The PDK used here is IHP SG13G2 with a modified .lib file: the timing, capacitance and power values were changed, while the .lef, .gds and wire RC files are unchanged. All results below are for the modified .lib, and differ from what the original PDK gives.

`src/rtl/spi_req_arbiter.sv`:
```
// spi_req_arbiter: sequences byte bursts on a shared spi_master and
// round-robins ownership between two requesters, A and B.
`timescale 1ns/1ps
module spi_req_arbiter #(
  parameter int unsigned LEN_W      = 4,
  parameter int unsigned GAP_CYCLES = 2,
  parameter int unsigned TIMEOUT    = 1023
) (
  input  logic             clk,
  input  logic             reset,
  // requester A
  input  logic             a_req,
  input  logic [LEN_W-1:0] a_len,
  input  logic [7:0]       a_tx_data,
  output logic             a_grant,
  output logic             a_tx_pop,
  output logic [7:0]       a_rx_data,
  output logic             a_rx_valid,
  output logic             a_done,
  // requester B
  input  logic             b_req,
  input  logic [LEN_W-1:0] b_len,
  input  logic [7:0]       b_tx_data,
  output logic             b_grant,
  output logic             b_tx_pop,
  output logic [7:0]       b_rx_data,
  output logic             b_rx_valid,
  output logic             b_done,
  // status
  output logic             err,
  // spi_master side
  output logic             spi_start,
  output logic [7:0]       spi_data_in,
  input  logic [7:0]       spi_data_out,
  input  logic             spi_busy,
  input  logic             spi_done
);

  typedef enum logic [2:0] {
    S_IDLE,
    S_START,
    S_WAIT,
    S_GAP,
    S_FIN
  } state_t;

  // Owner encoding: 0 = A, 1 = B.
  localparam logic OWN_A = 1'b0;
  localparam logic OWN_B = 1'b1;

  localparam int unsigned TW = (TIMEOUT < 2) ? 1 : $clog2(TIMEOUT + 1);
  localparam int unsigned GW = (GAP_CYCLES < 2) ? 1 : $clog2(GAP_CYCLES);
  localparam logic [TW-1:0] TMO_LAST = TW'((TIMEOUT > 0) ? TIMEOUT - 1 : 0);
  localparam logic [GW-1:0] GAP_LAST = GW'((GAP_CYCLES > 0) ? GAP_CYCLES - 1 : 0);

  state_t           state;
  state_t           state_nxt;
  logic             owner;
  logic             last_owner;
  logic [LEN_W-1:0] remaining;
  logic [TW-1:0]    tmo_cnt;
  logic [GW-1:0]    gap_cnt;
  logic             abort;
  logic [7:0]       data_q;

  logic             fire;
  logic             pick_b;
  logic [7:0]       owner_tx;
  logic             tmo_hit;

  // Shared decode: a byte launches only from START with the master idle.
  always_comb begin
    fire     = (state == S_START) && !spi_busy;
    pick_b   = b_req && (!a_req || (last_owner == OWN_A));
    owner_tx = (owner == OWN_B) ? b_tx_data : a_tx_data;
    tmo_hit  = (state == S_WAIT) && !spi_done && (tmo_cnt >= TMO_LAST);
  end

  // State register.
  always_ff @(posedge clk or negedge reset) begin
    if (!reset) begin
      state <= S_IDLE;
    end else begin
      state <= state_nxt;
    end
  end

  // Next-state decode.
  always_comb begin
    state_nxt = state;
    case (state)
      S_IDLE: begin
        if (a_req || b_req) state_nxt = S_START;
      end
      S_START: begin
        if (!spi_busy) state_nxt = S_WAIT;
      end
      S_WAIT: begin
        if (spi_done) begin
          if (remaining == '0)   state_nxt = S_FIN;
          else if (GAP_CYCLES == 0) state_nxt = S_START;
          else                   state_nxt = S_GAP;
        end else if (tmo_hit) begin
          state_nxt = S_FIN;
        end
      end
      S_GAP: begin
        if (gap_cnt == GAP_LAST) state_nxt = S_START;
      end
      S_FIN: begin
        state_nxt = S_IDLE;
      end
      default: begin
        state_nxt = S_IDLE;
      end
    endcase
  end

  // Burst bookkeeping: grant, length, timers, rx capture.
  // tmo_cnt is loaded with 1 at launch so it counts cycles elapsed since the
  // start pulse; the abort lands in FIN exactly TIMEOUT cycles after start.
  always_ff @(posedge clk or negedge reset) begin
    if (!reset) begin
      owner      <= OWN_A;
      last_owner <= OWN_B;
      remaining  <= '0;
      tmo_cnt    <= '0;
      gap_cnt    <= '0;
      abort      <= 1'b0;
      data_q     <= '0;
      a_grant    <= 1'b0;
      b_grant    <= 1'b0;
      a_rx_data  <= '0;
      b_rx_data  <= '0;
      a_rx_valid <= 1'b0;
      b_rx_valid <= 1'b0;
    end else begin
      a_rx_valid <= 1'b0;
      b_rx_valid <= 1'b0;
      case (state)
        S_IDLE: begin
          if (a_req || b_req) begin
            owner     <= pick_b;
            a_grant   <= !pick_b;
            b_grant   <= pick_b;
            remaining <= pick_b ? b_len : a_len;
          end
        end
        S_START: begin
          if (!spi_busy) begin
            data_q  <= owner_tx;
            tmo_cnt <= TW'(1);
          end
        end
        S_WAIT: begin
          if (spi_done) begin
            if (owner == OWN_B) begin
              b_rx_data  <= spi_data_out;
              b_rx_valid <= 1'b1;
            end else begin
              a_rx_data  <= spi_data_out;
              a_rx_valid <= 1'b1;
            end
            if (remaining != '0) begin
              remaining <= remaining - LEN_W'(1);
              gap_cnt   <= '0;
            end
          end else if (tmo_hit) begin
            abort <= 1'b1;
          end else begin
            tmo_cnt <= tmo_cnt + TW'(1);
          end
        end
        S_GAP: begin
          gap_cnt <= gap_cnt + GW'(1);
        end
        S_FIN: begin
          a_grant    <= 1'b0;
          b_grant    <= 1'b0;
          last_owner <= owner;
          abort      <= 1'b0;
        end
        default: begin
        end
      endcase
    end
  end

  // Output decode: strobes go only to the current owner.
  always_comb begin
    spi_start   = fire;
    spi_data_in = (state == S_START) ? owner_tx : data_q;
    a_tx_pop    = fire && (owner == OWN_A);
    b_tx_pop    = fire && (owner == OWN_B);
    a_done      = (state == S_FIN) && (owner == OWN_A);
    b_done      = (state == S_FIN) && (owner == OWN_B);
    err         = (state == S_FIN) && abort;
  end

endmodule

```
`config.mk`:
```
export PLATFORM = ihp-sg13g2
export DESIGN_NAME = spi_req_arbiter
export DESIGN_NICKNAME = d
export VERILOG_FILES = /design/src/rtl/spi_req_arbiter.sv
export SDC_FILE = /design/constraint.sdc
export NUM_CORES = 1
export LEC_CHECK = 0
export BUFFER_PORTS_ARGS = -buffer_cell sg13g2_buf_2
export CORE_MARGIN = 22
export CORE_UTILIZATION = 59
export CTS_BUF_LIST = sg13g2_buf_8
export DETAILED_ROUTE_END_ITERATION = 12
export LIB_FILES = /design/modified/sg13g2_stdcell_typ_1p20V_25C.lib
export PLACE_DENSITY = 0.88
export SETUP_SLACK_MARGIN = 0.05
export SYNTH_ARGS = -nofsm -noshare
export SYNTH_HDL_FRONTEND = slang
export SYNTH_SLANG_ARGS = --single-unit
```
`constraint.sdc`:
```
create_clock -name clk -period 2.7 [get_ports clk]
set_clock_uncertainty 0.1 [all_clocks]
set_input_delay 0.135 -clock clk [delete_from_list [all_inputs] [get_ports clk]]
set_output_delay 0.135 -clock clk [all_outputs]
set_load 0.01 [all_outputs]
```
`ihp-sg13g2_excerpts/config.mk`:
```
# Excerpt of ihp-sg13g2/config.mk
# A value set with ?= is a default, which the design's own settings replace.
export DONT_USE_CELLS += \
sg13g2_lgcp_1 \
sg13g2_sighold \
sg13g2_slgcp_1 \
sg13g2_dfrbp_2
export IO_PLACER_V ?= Metal2
export IO_PLACER_H ?= Metal3
export MIN_ROUTING_LAYER    ?= Metal2
export MAX_ROUTING_LAYER    ?= Metal5
```
`ihp-sg13g2_excerpts/tech.lef`:
```
# Excerpt of ihp-sg13g2/lef/sg13g2_tech.lef
LAYER Metal2
  TYPE ROUTING ;
  DIRECTION VERTICAL ;
  PITCH 0.48 ;
  WIDTH 0.20 ;
END Metal2
LAYER Metal3
  TYPE ROUTING ;
  DIRECTION HORIZONTAL ;
  PITCH 0.42 ;
  WIDTH 0.20 ;
END Metal3
LAYER Metal4
  TYPE ROUTING ;
  DIRECTION VERTICAL ;
  PITCH 0.48 ;
  WIDTH 0.20 ;
END Metal4
LAYER Metal5
  TYPE ROUTING ;
  DIRECTION HORIZONTAL ;
  PITCH 0.42 ;
  WIDTH 0.20 ;
END Metal5
# Excerpt of ihp-sg13g2/lef/sg13g2_stdcell.lef
SITE CoreSite
  CLASS CORE ;
  SIZE 0.48 BY 3.78 ;
END CoreSite
```
`ihp-sg13g2_excerpts/setRC.tcl`:
```
# Excerpt of ihp-sg13g2/setRC.tcl
# Resistance in kohm and capacitance in pF, per um of wire. Final timing uses extracted values instead.
set_layer_rc -layer Metal2 -resistance 2.53519E-03 -capacitance 1.69121E-04
set_layer_rc -layer Metal3 -resistance 1.54329E-03 -capacitance 1.82832E-04
set_layer_rc -layer Metal4 -resistance 6.31424E-04 -capacitance 1.66454E-04
set_layer_rc -layer Metal5 -resistance 6.84051E-04 -capacitance 8.57431E-05
set_wire_rc -signal -resistance 2.07259E-03 -capacitance 1.73072E-04
set_wire_rc -clock -resistance 2.48603E-03 -capacitance 1.44812E-04
```
`ihp-sg13g2_excerpts/modified/cells.lib`:
```
/* Modified .lib (not the original IHP SG13G2 values) */
/* Excerpt of the modified library that the flow read. Cells: for some kinds of gate, the type with
   the most instances after synthesis (run 1). Some cells of the worst setup path after synthesis
   (run 1) are included. Some of that path's arcs have their delay table, with only the index points
   near the path's slews and loads. Where several tables fit an arc's edges, the slowest sets its
   delay; tables that set no delay on this path are left out. The other tables are samples, cut to
   their first index points. Other cells, attributes and tables are omitted. */
/* /design/modified/sg13g2_stdcell_typ_1p20V_25C.lib (modified) */
library (sg13g2_stdcell_typ_1p20V_25C) {
  delay_model : table_lookup;
  capacitive_load_unit (1,pf);
  leakage_power_unit : "1pW";
  time_unit : "1ns";
  voltage_unit : "1V";
  nom_voltage : 1.2;
  power_lut_template (POWER_7x7ds1) {
    variable_1 : input_transition_time;
    variable_2 : total_output_net_capacitance;
  }
  lu_table_template (TIMING_DELAY_7x7ds1) {
    variable_1 : input_net_transition;
    variable_2 : total_output_net_capacitance;
  }
  power_lut_template (passive_POWER_7x1ds1) {
    variable_1 : input_transition_time;
  }
  cell (sg13g2_a21o_1) {
    area : 12.7008;
    pin (X) {
      direction : "output";
      function : "((A1*A2)+B1)";
      timing () {
        related_pin : "B1";
        timing_sense : positive_unate;
        timing_type : combinational;
        when : "(A1 * !A2)";
        cell_fall (TIMING_DELAY_7x7ds1) {
          index_1 ("0.0186, 0.0966, 0.174, 0.3294");
          index_2 ("0.001, 0.0234, 0.039");
          values ( \
            "0.113577, 0.194989, 0.240283", \
            "0.154413, 0.236294, 0.281989", \
            "0.184159, 0.267954, 0.313892", \
            "0.227793, 0.314534, 0.360831" \
          );
        }
      }
    }
    pin (A1) {
      direction : "input";
      capacitance : 0.00298934;
    }
    pin (A2) {
      direction : "input";
      capacitance : 0.00308807;
    }
    pin (B1) {
      direction : "input";
      capacitance : 0.00289479;
    }
  }
  cell (sg13g2_a21oi_1) {
    area : 9.072;
    cell_leakage_power : 133.938;
    pin (Y) {
      direction : "output";
      function : "!((A1*A2)+B1)";
    }
    pin (A1) {
      direction : "input";
      capacitance : 0.00331531;
    }
    pin (A2) {
      direction : "input";
      capacitance : 0.00335444;
    }
    pin (B1) {
      direction : "input";
      capacitance : 0.00316612;
    }
  }
  cell (sg13g2_and2_1) {
    area : 9.072;
    cell_leakage_power : 104.584;
    pin (X) {
      direction : "output";
      function : "(A*B)";
      timing () {
        related_pin : "A";
        timing_sense : positive_unate;
        timing_type : combinational;
        cell_rise (TIMING_DELAY_7x7ds1) {
          index_1 ("0.0186, 0.0966, 0.174");
          index_2 ("0.001, 0.0234, 0.039");
          values ( \
            "0.0603307, 0.122925, 0.162694", \
            "0.0896234, 0.153103, 0.192804", \
            "0.108846, 0.173077, 0.212984" \
          );
        }
      }
    }
    pin (A) {
      direction : "input";
      capacitance : 0.00310192;
    }
    pin (B) {
      direction : "input";
      capacitance : 0.00309407;
    }
  }
  cell (sg13g2_buf_4) {
    area : 14.5152;
    cell_leakage_power : 296.872;
    pin (X) {
      direction : "output";
      function : "A";
      timing () {
        related_pin : "A";
        timing_sense : positive_unate;
        timing_type : combinational;
        cell_fall (TIMING_DELAY_7x7ds1) {
          index_1 ("0.0186, 0.0966");
          index_2 ("0.001, 0.0936, 0.156");
          values ( \
            "0.0549512, 0.111448, 0.142612", \
            "0.0878637, 0.145248, 0.17655" \
          );
        }
      }
    }
    pin (A) {
      direction : "input";
      capacitance : 0.00351704;
    }
  }
  cell (sg13g2_dfrbpq_1) {
    area : 48.9888;
    cell_leakage_power : 352.256;
    pin (Q) {
      direction : "output";
      function : "IQ";
      timing () {
        related_pin : "CLK";
        timing_sense : non_unate;
        timing_type : rising_edge;
        cell_fall (TIMING_DELAY_7x7ds1) {
          index_1 ("0.0186, 0.0966, 0.174");
          index_2 ("0.001, 0.0234, 0.039");
          values ( \
            "0.158914, 0.215392, 0.251043", \
            "0.197651, 0.254259, 0.290051", \
            "0.223692, 0.28027, 0.316024" \
          );
        }
      }
    }
    pin (CLK) {
      direction : "input";
      capacitance : 0.00332362;
      internal_power () {
        rise_power (passive_POWER_7x1ds1) {
          index_1 ("0.0186, 0.0966");
          values ( \
            "0.00850604, 0.00820859" \
          );
        }
      }
    }
    pin (D) {
      direction : "input";
      capacitance : 0.00170354;
    }
    pin (RESET_B) {
      direction : "input";
      capacitance : 0.00610399;
    }
    ff (IQ,IQN) {
      clear : "RESET_B'";
      clocked_on : "CLK";
      next_state : "D";
    }
  }
  cell (sg13g2_inv_1) {
    area : 5.4432;
    cell_leakage_power : 38.432;
    pin (Y) {
      direction : "output";
      function : "!(A)";
      timing () {
        related_pin : "A";
        timing_sense : negative_unate;
        timing_type : combinational;
        cell_rise (TIMING_DELAY_7x7ds1) {
          index_1 ("0.0186, 0.0966");
          index_2 ("0.001, 0.0234, 0.039");
          values ( \
            "0.0275567, 0.113762, 0.171704", \
            "0.0533768, 0.170688, 0.230938" \
          );
        }
      }
    }
    pin (A) {
      direction : "input";
      capacitance : 0.00306817;
    }
  }
  cell (sg13g2_mux2_1) {
    area : 18.144;
    cell_leakage_power : 165.047;
    pin (X) {
      direction : "output";
      function : "(!S*A0)+(S*A1)";
      timing () {
        related_pin : "A0";
        timing_sense : positive_unate;
        timing_type : combinational;
        cell_rise (TIMING_DELAY_7x7ds1) {
          index_1 ("0.0186, 0.0966, 0.174");
          index_2 ("0.001, 0.0234, 0.039");
          values ( \
            "0.0925374, 0.175255, 0.227248", \
            "0.134134, 0.217242, 0.269348", \
            "0.162441, 0.246594, 0.298868" \
          );
        }
      }
      internal_power () {
        related_pin : "S";
        rise_power (POWER_7x7ds1) {
          index_1 ("0.0186, 0.0966, 0.174");
          index_2 ("0.001, 0.0234, 0.039");
          values ( \
            "0.00789679, 0.00822791, 0.00825184", \
            "0.00781732, 0.00813166, 0.00818246", \
            "0.00779018, 0.00804292, 0.00809651" \
          );
        }
      }
    }
    pin (A0) {
      direction : "input";
      capacitance : 0.00386496;
    }
    pin (A1) {
      direction : "input";
      capacitance : 0.00400961;
    }
    pin (S) {
      direction : "input";
      capacitance : 0.00701993;
    }
  }
  cell (sg13g2_nand2_1) {
    area : 7.2576;
    cell_leakage_power : 67.4338;
    pin (Y) {
      direction : "output";
      function : "!(A*B)";
      timing () {
        related_pin : "A";
        timing_sense : negative_unate;
        timing_type : combinational;
        cell_rise (TIMING_DELAY_7x7ds1) {
          index_1 ("0.0186, 0.0966");
          index_2 ("0.001, 0.0234");
          values ( \
            "0.0172657, 0.0660138", \
            "0.0332163, 0.0984299" \
          );
        }
      }
    }
    pin (A) {
      direction : "input";
      capacitance : 0.00274163;
    }
    pin (B) {
      direction : "input";
      capacitance : 0.00282921;
    }
  }
  cell (sg13g2_nor2_1) {
    area : 7.2576;
    cell_leakage_power : 87.8989;
    pin (Y) {
      direction : "output";
      function : "!(A+B)";
    }
    pin (A) {
      direction : "input";
      capacitance : 0.003588;
    }
    pin (B) {
      direction : "input";
      capacitance : 0.00344449;
    }
  }
  cell (sg13g2_nor2_2) {
    area : 10.8864;
    pin (Y) {
      direction : "output";
      function : "!(A+B)";
      timing () {
        related_pin : "A";
        timing_sense : negative_unate;
        timing_type : combinational;
        cell_rise (TIMING_DELAY_7x7ds1) {
          index_1 ("0.0186, 0.0966");
          index_2 ("0.001, 0.0234, 0.039");
          values ( \
            "0.044122, 0.118947, 0.169747", \
            "0.0702555, 0.153326, 0.205017" \
          );
        }
      }
    }
    pin (A) {
      direction : "input";
      capacitance : 0.00684792;
    }
    pin (B) {
      direction : "input";
      capacitance : 0.0066131;
    }
  }
  cell (sg13g2_o21ai_1) {
    area : 9.072;
    cell_leakage_power : 77.2504;
    pin (Y) {
      direction : "output";
      function : "!((A1+A2)*B1)";
      timing () {
        related_pin : "A1";
        timing_sense : negative_unate;
        timing_type : combinational;
        cell_rise (TIMING_DELAY_7x7ds1) {
          index_1 ("0.0186, 0.0966");
          index_2 ("0.001, 0.0234");
          values ( \
            "0.0501311, 0.16772", \
            "0.0715112, 0.192024" \
          );
        }
      }
      internal_power () {
        related_pin : "B1";
        rise_power (POWER_7x7ds1) {
          index_1 ("0.0186, 0.0966, 0.174");
          index_2 ("0.001, 0.0234");
          values ( \
            "0.00186423, 0.00242956", \
            "0.00169541, 0.00216974", \
            "0.00185863, 0.00201051" \
          );
        }
      }
    }
    pin (A1) {
      direction : "input";
      capacitance : 0.00421444;
    }
    pin (A2) {
      direction : "input";
      capacitance : 0.00417575;
    }
    pin (B1) {
      direction : "input";
      capacitance : 0.00401204;
    }
  }
  cell (sg13g2_or2_1) {
    area : 9.072;
    pin (X) {
      direction : "output";
      function : "(A+B)";
      timing () {
        related_pin : "A";
        timing_sense : positive_unate;
        timing_type : combinational;
        cell_fall (TIMING_DELAY_7x7ds1) {
          index_1 ("0.0186, 0.0966");
          index_2 ("0.001, 0.0234");
          values ( \
            "0.091801, 0.155802", \
            "0.120867, 0.185682" \
          );
        }
      }
    }
    pin (A) {
      direction : "input";
      capacitance : 0.00283906;
    }
    pin (B) {
      direction : "input";
      capacitance : 0.00264169;
    }
  }
  cell (sg13g2_or4_1) {
    area : 14.5152;
    cell_leakage_power : 76.9476;
    pin (X) {
      direction : "output";
      function : "(A+B+C+D)";
    }
    pin (A) {
      direction : "input";
      capacitance : 0.00297603;
    }
    pin (B) {
      direction : "input";
      capacitance : 0.00287172;
    }
    pin (C) {
      direction : "input";
      capacitance : 0.00283405;
    }
    pin (D) {
      direction : "input";
      capacitance : 0.00273963;
    }
  }
  cell (sg13g2_xnor2_1) {
    area : 14.5152;
    cell_leakage_power : 122.703;
    pin (Y) {
      direction : "output";
      function : "!(A^B)";
      timing () {
        related_pin : "A";
        timing_sense : non_unate;
        timing_type : combinational;
        cell_rise (TIMING_DELAY_7x7ds1) {
          index_1 ("0.0186, 0.0966, 0.174");
          index_2 ("0.001, 0.0234, 0.039");
          values ( \
            "0.0473246, 0.162181, 0.240422", \
            "0.0712859, 0.190167, 0.268725", \
            "0.0861711, 0.214339, 0.293575" \
          );
        }
      }
    }
    pin (A) {
      direction : "input";
      capacitance : 0.00539692;
    }
    pin (B) {
      direction : "input";
      capacitance : 0.00488478;
    }
  }
}
```
The following results are with the modified .lib, not the original.
# Use of the excerpt's cells after synthesis (run 1)
[synth_cells_by_type] lib_cell="dfrbpq_1" count=49 area_um2=2400.5
[synth_cells_by_type] lib_cell="mux2_1" count=44 area_um2=798.3
[synth_cells_by_type] lib_cell="nor2_1" count=19 area_um2=137.9
[synth_cells_by_type] lib_cell="o21ai_1" count=17 area_um2=154.2
[synth_cells_by_type] lib_cell="nand2_1" count=16 area_um2=116.1
[synth_cells_by_type] lib_cell="inv_1" count=13 area_um2=70.8
[synth_cells_by_type] lib_cell="a21oi_1" count=12 area_um2=108.9
[synth_cells_by_type] lib_cell="and2_1" count=10 area_um2=90.7
[synth_cells_by_type] lib_cell="a21o_1" count=4 area_um2=50.8
[synth_cells_by_type] lib_cell="buf_4" count=3 area_um2=43.5
[synth_cells_by_type] lib_cell="or4_1" count=2 area_um2=29.0
[synth_cells_by_type] lib_cell="nor2_2" count=2 area_um2=21.8
[synth_cells_by_type] lib_cell="or2_1" count=2 area_um2=18.1
[synth_cells_by_type] lib_cell="xnor2_1" count=1 area_um2=14.5
[synth_cells_by_type] lib_cell="other types (14)" count=39 area_um2=399.0
[synth_cells_by_type] lib_cell="total" count=233 area_um2=4454.2

# Slew, load and delay along the worst setup path after synthesis (run 1)
# OpenSTA, ideal clock, no wires.
[synth_path_start] path_type="register -> register" launch_clock_arrival_ns=0.0000
[synth_arcs] lib_cell="dfrbpq_1" pins="CLK to Q" edges="rise to fall" in_slew_ns=0.0000 fanout=6 load_pF=0.0184 arc_delay_ns=0.1934 t_out_ns=0.1934
[synth_arcs] lib_cell="or2_1" pins="A to X" edges="fall to fall" in_slew_ns=0.0662 fanout=1 load_pF=0.0034 arc_delay_ns=0.1163 t_out_ns=0.3097
[synth_arcs] lib_cell="buf_4" pins="A to X" edges="fall to fall" in_slew_ns=0.0294 fanout=7 load_pF=0.0295 arc_delay_ns=0.0770 t_out_ns=0.3867
[synth_arcs] lib_cell="nor2_2" pins="A to Y" edges="fall to rise" in_slew_ns=0.0329 fanout=7 load_pF=0.0247 arc_delay_ns=0.1296 t_out_ns=0.5163
[synth_arcs] lib_cell="a21oi_2" pins="A1 to Y" edges="rise to fall" in_slew_ns=0.1347 fanout=9 load_pF=0.0281 arc_delay_ns=0.1816 t_out_ns=0.6979
[synth_arcs] lib_cell="a21o_1" pins="B1 to X" edges="fall to fall" in_slew_ns=0.1438 fanout=1 load_pF=0.0030 arc_delay_ns=0.1801 t_out_ns=0.8780
[synth_arcs] lib_cell="a21o_1" pins="A2 to X" edges="fall to fall" in_slew_ns=0.0380 fanout=1 load_pF=0.0017 arc_delay_ns=0.1391 t_out_ns=1.0171
[synth_capture] t_arrival_ns=1.0171 t_required_ns=2.4749 path_slack_ns=1.4578

The following results are with the modified .lib, not the original.
==> impl_metrics.csv, run 1 <==
group,metric,value,unit
run_status,status,"completed",
floorplan,core-area,0.00719,mm^2
timing,slew_violations,0,
critical_path,path_class,"flip-flop to output port",
floorplan,initial_core_util,62.0,%
min_path,hold_class,"input port to flip-flop",
timing,post-route-min-period,1.66,ns
final_layout,regArea,0.00240,mm^2
clocking,clk_latency,0.15,ns
critical_path,critical_path_required,2.47,ns
flow_run,drv_cap,0,
synthesis,synthFlopType,"dfrbpq_1",
clocking,cts_buffer_depth,2,
global_routing,grt_antenna_before_repair,0,
timing,finalSetupViolations,0,
clocking,cts_resized,0,
detailed_routing,drcViolationCount,0,
critical_path,path_delay_family,"simple AND/OR/NAND/NOR gates",
power_and_ir_drop,total_power,0.00237,W
global_routing,grt_pass1_vias,2037,
power_and_ir_drop,power.density,443,mW/mm^2
power_and_ir_drop,p_leak,115,nW
final_layout,nets,356,
place,gp_congestion,0.546,
timing,worst_slew_pin_slew,0.638,ns
clocking,numCtsBuffers,9,
synthesis,synth.area.top_cells,"dfrbpq_1 54%, mux2_1 18%, o21ai_1 3.5%",
synthesis,synth_common_cells,"49 x dfrbpq_1, 44 x mux2_1, 19 x nor2_1, 17 x o21ai_1, 16 x nand2_1",
detailed_routing,dr.pass1.iters,4,
timing,rsz0062_at_grt,"false",
detailed_routing,vias,1993,
synthesis,syn_nets,271,
clocking,post-cts-setup-buffer-count,0,
final_layout,final_cells,323,
floorplan,io_pins,72,
final_layout,fill_cells,300,
synthesis,syn_area,0.00445,mm^2
critical_path,crit_path_start_kind,"flip-flop",
critical_path,cp_num_buf_inv,1,
synthesis,avgSynthCellArea,19.1,um^2
critical_path,slowest_delay,0.52,ns
synthesis,synth_area_leader_cell,"dfrbpq_1",
timing,drv_fanout,0,
detailed_routing,drtIter0Drc,104,
floorplan,rows,22,
synthesis,synthCells,233,
critical_path,cp_max_fo,8,
global_routing,grt_pass1_wl,13.8,mm
place,portBuffers,71,
global_routing,grt_use_total,7.29,%
detailed_routing,drt-vias-per-instance,6.17,
synthesis,synth_top_area_share,53.9,%
floorplan,die_area,0.0171,mm^2
timing,fin_tns_setup,0,ns
critical_path,crit_slowest_cell,"nor2_1",
final_layout,design_area,0.00534,mm^2
place,hpwlAfterDp,7.17,mm
floorplan,nWellTaps,0,
synthesis,synth_most_common_cell,"dfrbpq_1",
power_and_ir_drop,ir_drop,0.00438,V
place,dpl.cell_count,307,
final_layout,n_antenna_cell,0,
clocking,cts.sink_count,49,
synthesis,ys_warn_count,1,
floorplan,die_y,131,um
detailed_routing,ant_nets,0,
critical_path,critPathCaptureType,"output port",
clocking,cts_max_level,3,
clocking,clk_root_buffer_cell,"buf_8",
floorplan,fp.dieW,131,um
synthesis,ys_types,28,
final_layout,multiInputGateArea,0.00189,mm^2
place,place_area,0.00509,mm^2
timing,report.final.hold_viol_count,0,
critical_path,crit_path_cell_trace,"nand2b_1 > nor2_1 > mux2_1 > buf_2",
place,pre_cts_slack,1.11,ns
timing,period_share,61.5,%
global_routing,overflow,0,
timing,setup_slack,1.04,ns
timing,max_slew_margin,74.5,%
final_layout,syn2layout_area_growth,20.0,%
global_routing,grt_max_degree,9,
synthesis,synth_seq_cells,49,
clocking,hold_buffers,0,
synthesis,seq_area_frac_synth,53.9,%
clocking,cts_tree,"done",
detailed_routing,routed_wl,9.00,mm
critical_path,arrival,1.43,ns
timing,max_freq,602,MHz
detailed_routing,routedWlPerCell,27.9,um
final_layout,layout-drive-gt1-share,26.6,%
clocking,clk_transition_reported_paths,0.03,ns
stage by stage:
stage               hold WS (ns)  utilization, %
floorplan                  0.135               -
global placement           0.169            70.9
detailed placement         0.181            70.9
CTS                        0.102            74.4
global route              0.0992            74.4
finish                     0.107            74.4
worst register-to-register path, stage delays in order, from the launching register on:
cell and delay [ns]:
dfrbpq_1 0.27, inv_1 0.18, or2_1 0.15, nor3_1 0.23
buf_1 0.28, mux2_1 0.28
cells by family after synthesis:
group / after synthesis / share of synthesized area [%]
buf+inv: 22 / 3.67
xor+xnor: 1 / 0.326
compound gates: 39 / 8.67
mux: 44 / 17.9
simple gates: 78 / 15.5
flops: 49 / 53.9
sequential cells by signal, summed over array words and instances, names as in the netlist:
name and count:
a_grant 1, a_rx_data 8, a_rx_valid 1, abort 1, b_grant 1, b_rx_data 8, b_rx_valid 1, data_q 8
gap_cnt 1, last_owner 1, owner 1, remaining 4, state 3, tmo_cnt 10
metal layers:
metal   wire length, um  track usage [%]  part of all wire (%)
Metal5                0                0                     0
Metal4              173                0                   1.9
Metal3             3640             10.2                    40
Metal2             5180             20.3                    58
final timing paths:
| path | startpoint | to | slack (ns) | cells past startpoint |
|---|---|---|---|---|
| worst max register to register | state[1] | a_rx_data[0] | 1.07 | 5 |
| worst min-delay path | spi_data_out[5] | a_rx_data[5] | 0.11 | 2 |
| worst min register to register | remaining[3] | remaining[3] | 0.19 | 2 |
| worst max-delay path | state[2] | spi_data_in[5] | 1.04 | 4 |
| min in group asynchronous | reset | tmo_cnt[0] | 0.13 | 1 |
| max in group asynchronous | reset | data_q[5] | 1.83 | 3 |
area by class of cell:
class | count | area share (%)
Sequential cell | 49 | 44.9
Multi-Input combinational cell | 162 | 35.4
Timing Repair Buffer | 83 | 13.7
Clock buffer | 9 | 3.97
Inverter | 13 | 1.32
Clock inverter | 7 | 0.713
cells in the final DEF, fill, tap and decap left out:
cell	Yosys	routed
xnor2_1	1	1
or3_1	1	1
or4_1	2	2
nor2b_2	1	1
inv_1	13	20
nand4_1	3	3
a22oi_1	4	4
nand2b_2	1	1
and2_1	10	10
nand2_1	16	16
nor3_1	4	4
nor2b_1	1	1
mux2_1	44	44
buf_8	0	9
dfrbpq_1	49	49
nor4_1	2	2
nand2b_1	3	3
buf_1	3	12
o21ai_1	17	17
a21oi_2	2	2
nand3_1	8	8
nor2_1	19	19
or2_1	2	2
buf_2	3	71
a21oi_1	12	12
nand3b_1	3	3
nor2_2	2	2
a21o_1	4	4
power breakdown:
part	internal (W)	switching, W
Sequential	0.00107	0.000153
Clock	0.000145	0.000199
Combinational	0.000349	0.000454
No activity file was read; power rests on OpenSTA's default activity.
==> inputs of run 2 (changes only) <==
--- a/config.mk
+++ b/config.mk
@@ -7,11 +7,11 @@
 export LEC_CHECK = 0
 export BUFFER_PORTS_ARGS = -buffer_cell sg13g2_buf_2
 export CORE_MARGIN = 22
-export CORE_UTILIZATION = 59
+export CORE_UTILIZATION = 54
 export CTS_BUF_LIST = sg13g2_buf_8
 export DETAILED_ROUTE_END_ITERATION = 12
 export LIB_FILES = /design/modified/sg13g2_stdcell_typ_1p20V_25C.lib
-export PLACE_DENSITY = 0.88
+export PLACE_DENSITY = 0.82
 export SETUP_SLACK_MARGIN = 0.05
 export SYNTH_ARGS = -nofsm -noshare
 export SYNTH_HDL_FRONTEND = slang
==> constraint.sdc (replaced) <==
create_clock -name clk -period 1.59 [get_ports clk]
set_clock_uncertainty 0.1 [all_clocks]
set_input_delay 0.0795 -clock clk [delete_from_list [all_inputs] [get_ports clk]]
set_output_delay 0.0795 -clock clk [all_outputs]
set_load 0.01 [all_outputs]
The following results are with the modified .lib, not the original.
==> run 2 against run 1 <==
Critical path depth grew 2. Power rose by 69%. Clock power grew 66%. Utilization down 5.9 points. Routed wire length down 5.4%. Cell count increased by 2.2%. Sequential power up 68%. Sequential share of layout area fell by 0.48 points. Register-to-register slack lost 0.91 ns. Hold slack got worse by 0.063 ns. Cell area is 1.1% higher. Die area increased by 6.1%. Critical endpoint is now a_rx_data[7]. Largest cell class unchanged.
==> impl_metrics.csv, run 2 (synthesis results as in run 1) <==
group,metric,value,unit
floorplan,rows,23,
power_and_ir_drop,power.density,741,mW/mm^2
min_path,holdPathStages,3,
run_status,status,"completed",
final_layout,layout_commonest_cell,"buf_2",
critical_path,reg2reg_depth,6,
timing,max_slew_margin,88.6,%
final_layout,syn2layout_area_growth,21.3,%
detailed_routing,routed_wl,8.51,mm
floorplan,initial_core_util,56.5,%
detailed_routing,vias,1976,
clocking,clk_latency,0.15,ns
final_layout,fill_cells,360,
floorplan,die_y,135,um
clocking,clk_root_buffer_cell,"buf_8",
timing,post-route-min-period,1.43,ns
timing,setup_slack,0.165,ns
critical_path,critPathCaptureType,"flip-flop",
critical_path,crit_path_cell_trace,"or2_1 > or2_1 > nor3_1 > buf_1 > buf_2 > mux2_1",
detailed_routing,drtIter0Drc,115,
global_routing,grt_use_total,6.52,%
final_layout,largest_reg_flops,10,
clocking,hold_buffers,0,
critical_path,arrival,1.35,ns
clocking,cts.sink_count,49,
min_path,hold_end,"state[0]",
final_layout,top_register,"tmo_cnt",
critical_path,crit_top_cell,"or2_1",
power_and_ir_drop,ir_drop,0.00822,V
clocking,clk_transition_reported_paths,0.03,ns
critical_path,crit_slowest_cell,"dfrbpq_1",
detailed_routing,ant_nets,0,
detailed_routing,wl_metal2,4.41,mm
power_and_ir_drop,p_leak,143,nW
flow_run,drv_cap,0,
critical_path,slowest_delay,0.22,ns
place,portBuffers,71,
timing,finalSetupViolations,0,
critical_path,crit_path_start_kind,"flip-flop",
floorplan,fp.dieW,135,um
timing,period_share,89.7,%
detailed_routing,routedWlPerCell,25.8,um
clocking,numCtsBuffers,9,
global_routing,grt_pass1_wl,13.0,mm
critical_path,r2r-start,"state[2]",
place,pre_cts_slack,0.163,ns
timing,slew_violations,0,
detailed_routing,drt-vias-per-instance,5.99,
critical_path,path_delay_family,"simple AND/OR/NAND/NOR gates",
critical_path,rr_endpoint,"a_rx_data[7]",
power_and_ir_drop,total_power,0.00400,W
critical_path,path_class,"flip-flop to flip-flop",
timing,worst_hold_slack,0.0438,ns
timing,max_freq,702,MHz
detailed_routing,metal3WireLength,4.00,mm
place,hpwlAfterDp,6.84,mm
critical_path,reg2reg_slack,0.16,ns
detailed_routing,dr.pass1.iters,4,
clocking,cts_tree,"done",
final_layout,nets,363,
global_routing,grt_pass1_vias,2020,
final_layout,n_antenna_cell,0,
min_path,min_from,"spi_busy",
final_layout,layout-drive-gt1-share,27.3,%
final_layout,final_cell_mix,"74 x buf_2, 49 x dfrbpq_1, 44 x mux2_1",
floorplan,die_area,0.0182,mm^2
timing,report.final.hold_viol_count,0,
timing,drv_fanout,0,
floorplan,core-area,0.00789,mm^2
global_routing,grt_antenna_before_repair,0,
final_layout,final_util,68.5,%
critical_path,cp_max_fo,7,
global_routing,overflow,0,
timing,worst_slew_pin_slew,0.286,ns
timing,rsz0062_at_grt,"false",
floorplan,io_pins,72,
clocking,cts_buffer_depth,2,
critical_path,critical_path_required,1.51,ns
place,gp_congestion,0.536,
timing,fin_tns_setup,0,ns
clocking,cts_max_level,3,
detailed_routing,drcViolationCount,0,
critical_path,cp_num_buf_inv,2,
min_path,hold_class,"input port to flip-flop",
floorplan,nWellTaps,0,
detailed_routing,wl_metal4,87,um
global_routing,grt_max_degree,9,
[run 2: tightest hold or removal path, delay by kind of cell]
family	cells	cell delay, ns
buf+inv	1	0.05
simple gates	1	0.05
compound gates	1	0.05
[run 2: final cells by class]
class                   count  area (um^2)  area share, %
flip-flops and latches     49         2400           44.4
multi-input cells         162         1890           35.0
repair buffers             90          787           14.6
clock buffers               9          212           3.93
inverters                  13         72.6           1.34
clock inverters             7         38.1          0.705
[run 2: how the worst max path moves through the flow]
stage / from / endpoint / depth (start not counted)
floorplan: state[2] / tmo_cnt[3] / 6
global placement: state[2] / a_rx_data[0] / 6
CTS: state[1] / a_rx_data[7] / 6
global route: state[1] / b_tx_pop / 6
finish: state[2] / a_rx_data[7] / 6
detailed placement: state[1] / a_rx_data[0] / 6
[run 2: report_power, final]
| group | total (W) | internal, W | switching [W] |
|---|---|---|---|
| combinational | 0.00138 | 0.000600 | 0.000782 |
| clock | 0.000573 | 0.000246 | 0.000326 |
| sequential | 0.00205 | 0.00182 | 0.000230 |
| total | 0.00400 | 0.00266 | 0.00134 |
[run 2: per-stage QoR]
step / cells / instance area, um^2
final: 330 / 5400
after global placement: 314 / 5150
after floorplan: 233 / 4450
after global routing: 330 / 5400
after CTS: 330 / 5400
after detailed placement: 314 / 5150
[run 2: layer usage]
| layer | GRT usage, % | share of wire, % | up-vias |
|---|---|---|---|
| Metal1 | - | - | 1042 |
| Metal2 | 15.8 | 52 | 909 |
| Metal3 | 10.8 | 47 | 23 |
| Metal4 | 0.106 | 1.0 | 2 |
| Metal5 | 0 | 0.12 | - |
[run 2: repair_timing]
action | in CTS | in global routing
setup buffers | 0 | 0
gates resized for setup | 0 | 1
endpoints found under the setup margin | 0 | 3
==> inputs of run 3 (changes only) <==
--- a/config.mk
+++ b/config.mk
@@ -6,7 +6,7 @@
 export NUM_CORES = 1
 export LEC_CHECK = 0
 export BUFFER_PORTS_ARGS = -buffer_cell sg13g2_buf_2
-export CORE_MARGIN = 22
+export CORE_MARGIN = 20
 export CORE_UTILIZATION = 54
 export CTS_BUF_LIST = sg13g2_buf_8
 export DETAILED_ROUTE_END_ITERATION = 12
The following results are with the modified .lib, not the original.
==> run 3 against run 2 <==
Power up 0.31%. Critical path depth is the same. Via count shrank 1.6%. Critical path type unchanged. Global-route usage grew 0.48 points. Cell area increased by 0.20%. Maximum frequency about the same. Die area decreased by 5.8%. Sequential share of layout area shrank 0.089 points. Clock power increased by 1%. Critical endpoint is now tmo_cnt[3]. Combinational power barely moved. Cell count is the same. Setup slack got worse by 0.0012 ns. Largest cell class unchanged.
==> impl_metrics.csv, run 3 (synthesis results as in run 1) <==
group,metric,value,unit
timing,max_slew_margin,87.4,%
power_and_ir_drop,p_switching,0.00135,W
clocking,clk_root_buffer_cell,"buf_8",
critical_path,path_class,"flip-flop to flip-flop",
power_and_ir_drop,p_leak,139,nW
floorplan,nWellTaps,0,
detailed_routing,ant_nets,0,
flow_run,drv_cap,0,
critical_path,critical_path_required,1.52,ns
final_layout,fill_cells,380,
final_layout,final_util,69.0,%
detailed_routing,vias,1945,
clocking,hold_buffers,0,
timing,worst_hold_slack,0.0439,ns
timing,max_freq,701,MHz
run_status,status,"completed",
place,place_area,0.00516,mm^2
power_and_ir_drop,power_frac_seq,51.3,%
timing,finalSetupViolations,0,
final_layout,layout_commonest_cell,"buf_2",
timing,rsz0062_at_grt,"false",
clocking,cts_buffer_depth,2,
power_and_ir_drop,comb_power_share,34.3,%
clocking,cts.sink_count,49,
floorplan,fp.dieW,131,um
place,portBuffers,71,
power_and_ir_drop,switching_share,33.6,%
clocking,cts_resized,0,
critical_path,cp_max_fo,8,
place,gp_congestion,0.558,
clocking,cts_max_level,3,
timing,fin_tns_setup,0,ns
detailed_routing,drtIter0Drc,49,
clocking,clk_latency,0.15,ns
floorplan,initial_core_util,56.8,%
final_layout,syn2layout_area_growth,21.5,%
clocking,numCtsBuffers,9,
timing,period_share,89.7,%
final_layout,largest_reg_flops,10,
final_layout,final_cell_mix,"72 x buf_2, 49 x dfrbpq_1, 44 x mux2_1",
power_and_ir_drop,p_int,0.00267,W
clocking,cts_tree,"done",
timing,post-route-min-period,1.43,ns
final_layout,n_antenna_cell,0,
critical_path,crit_path_start_kind,"flip-flop",
detailed_routing,routedWlPerCell,26.0,um
final_layout,nets,363,
global_routing,grt_max_degree,9,
global_routing,grt_pass1_wl,13.3,mm
final_layout,layout-drive-gt1-share,26.7,%
place,hpwlAfterDp,6.89,mm
critical_path,arrival,1.36,ns
global_routing,grt_antenna_before_repair,0,
global_routing,overflow,0,
floorplan,core-area,0.00785,mm^2
detailed_routing,dr.pass1.iters,4,
global_routing,grt_use_total,7.00,%
final_layout,design_area,0.00541,mm^2
timing,drv_fanout,0,
floorplan,rows,23,
clocking,post-cts-setup-buffer-count,0,
detailed_routing,drcViolationCount,0,
detailed_routing,routed_wl,8.57,mm
detailed_routing,drt-vias-per-instance,5.89,
critical_path,critPathCaptureType,"flip-flop",
timing,slew_violations,0,
global_routing,grt_pass1_vias,2018,
min_path,hold_class,"input port to flip-flop",
power_and_ir_drop,p_clk_share,14.5,%
floorplan,die_area,0.0171,mm^2
clocking,clk_transition_reported_paths,0.03,ns
floorplan,die_y,131,um
timing,report.final.hold_viol_count,0,
final_layout,top_register,"tmo_cnt",
floorplan,io_pins,72,
power_and_ir_drop,ir_drop,0.0232,V
timing,worst_slew_pin_slew,0.317,ns
power_and_ir_drop,power.density,742,mW/mm^2
==> run 3: path summary, 6_finish.rpt <==
path | start | to | slack, ns | depth (start not counted)
max in group asynchronous | reset | remaining[2] | 0.83 | 3
worst min-delay path | spi_data_out[5] | a_rx_data[5] | 0.04 | 2
worst max register to register | state[2] | tmo_cnt[3] | 0.16 | 6
min in group asynchronous | reset | b_rx_data[1] | 0.05 | 1
worst min register to register | gap_cnt | gap_cnt | 0.18 | 2
worst max-delay path | state[2] | tmo_cnt[3] | 0.16 | 6
==> run 3: stage by stage <==
| stage | instances | total power (W) | setup WS (ns) |
|---|---|---|---|
| 3_3_place_gp | 314 | 0.00340 | 0.224 |
| 5_1_grt | 330 | 0.00426 | 0.0634 |
| 6_report | 330 | 0.00401 | 0.163 |
| 3_5_place_dp | 314 | 0.00345 | 0.171 |
| 4_1_cts | 330 | 0.00405 | 0.157 |
| 2_1_floorplan | 233 | 0.00297 | 0.348 |
==> run 3: layout make-up <==
class | count | area [um^2] | area share, %
repair buffers | 90 | 800 | 14.8
flip-flops and latches | 49 | 2400 | 44.4
clock inverters | 7 | 38.1 | 0.704
inverters | 13 | 70.8 | 1.31
clock buffers | 9 | 212 | 3.92
multi-input cells | 162 | 1890 | 34.9
==> run 3: layer usage <==
metal,wire [um],vias to the layer above,GRT usage [%]
Metal5,0,-,0
Metal4,140,0,0
Metal3,3620,35,10.5
Metal2,4810,863,18.6
Metal1,-,1047,-
==> run 3: power by group through the flow <==
| stage | registers (W) | logic [W] | clock network, W |
|---|---|---|---|
| floorplan | 0.00204 | 0.000930 | 0 |
| global placement | 0.00205 | 0.00135 | 0 |
| detailed placement | 0.00206 | 0.00139 | 0 |
| CTS | 0.00206 | 0.00139 | 0.000595 |
| global route | 0.00210 | 0.00153 | 0.000636 |
| finish | 0.00206 | 0.00138 | 0.000581 |
==> run 3: critical path, stage by stage, from the launching register on <==
cell,delay [ns]
dfrbpq_1,0.22
or2_1,0.16
buf_1,0.11
nor2_2,0.18
a21oi_2,0.21
a21o_1,0.19
a21o_1,0.14
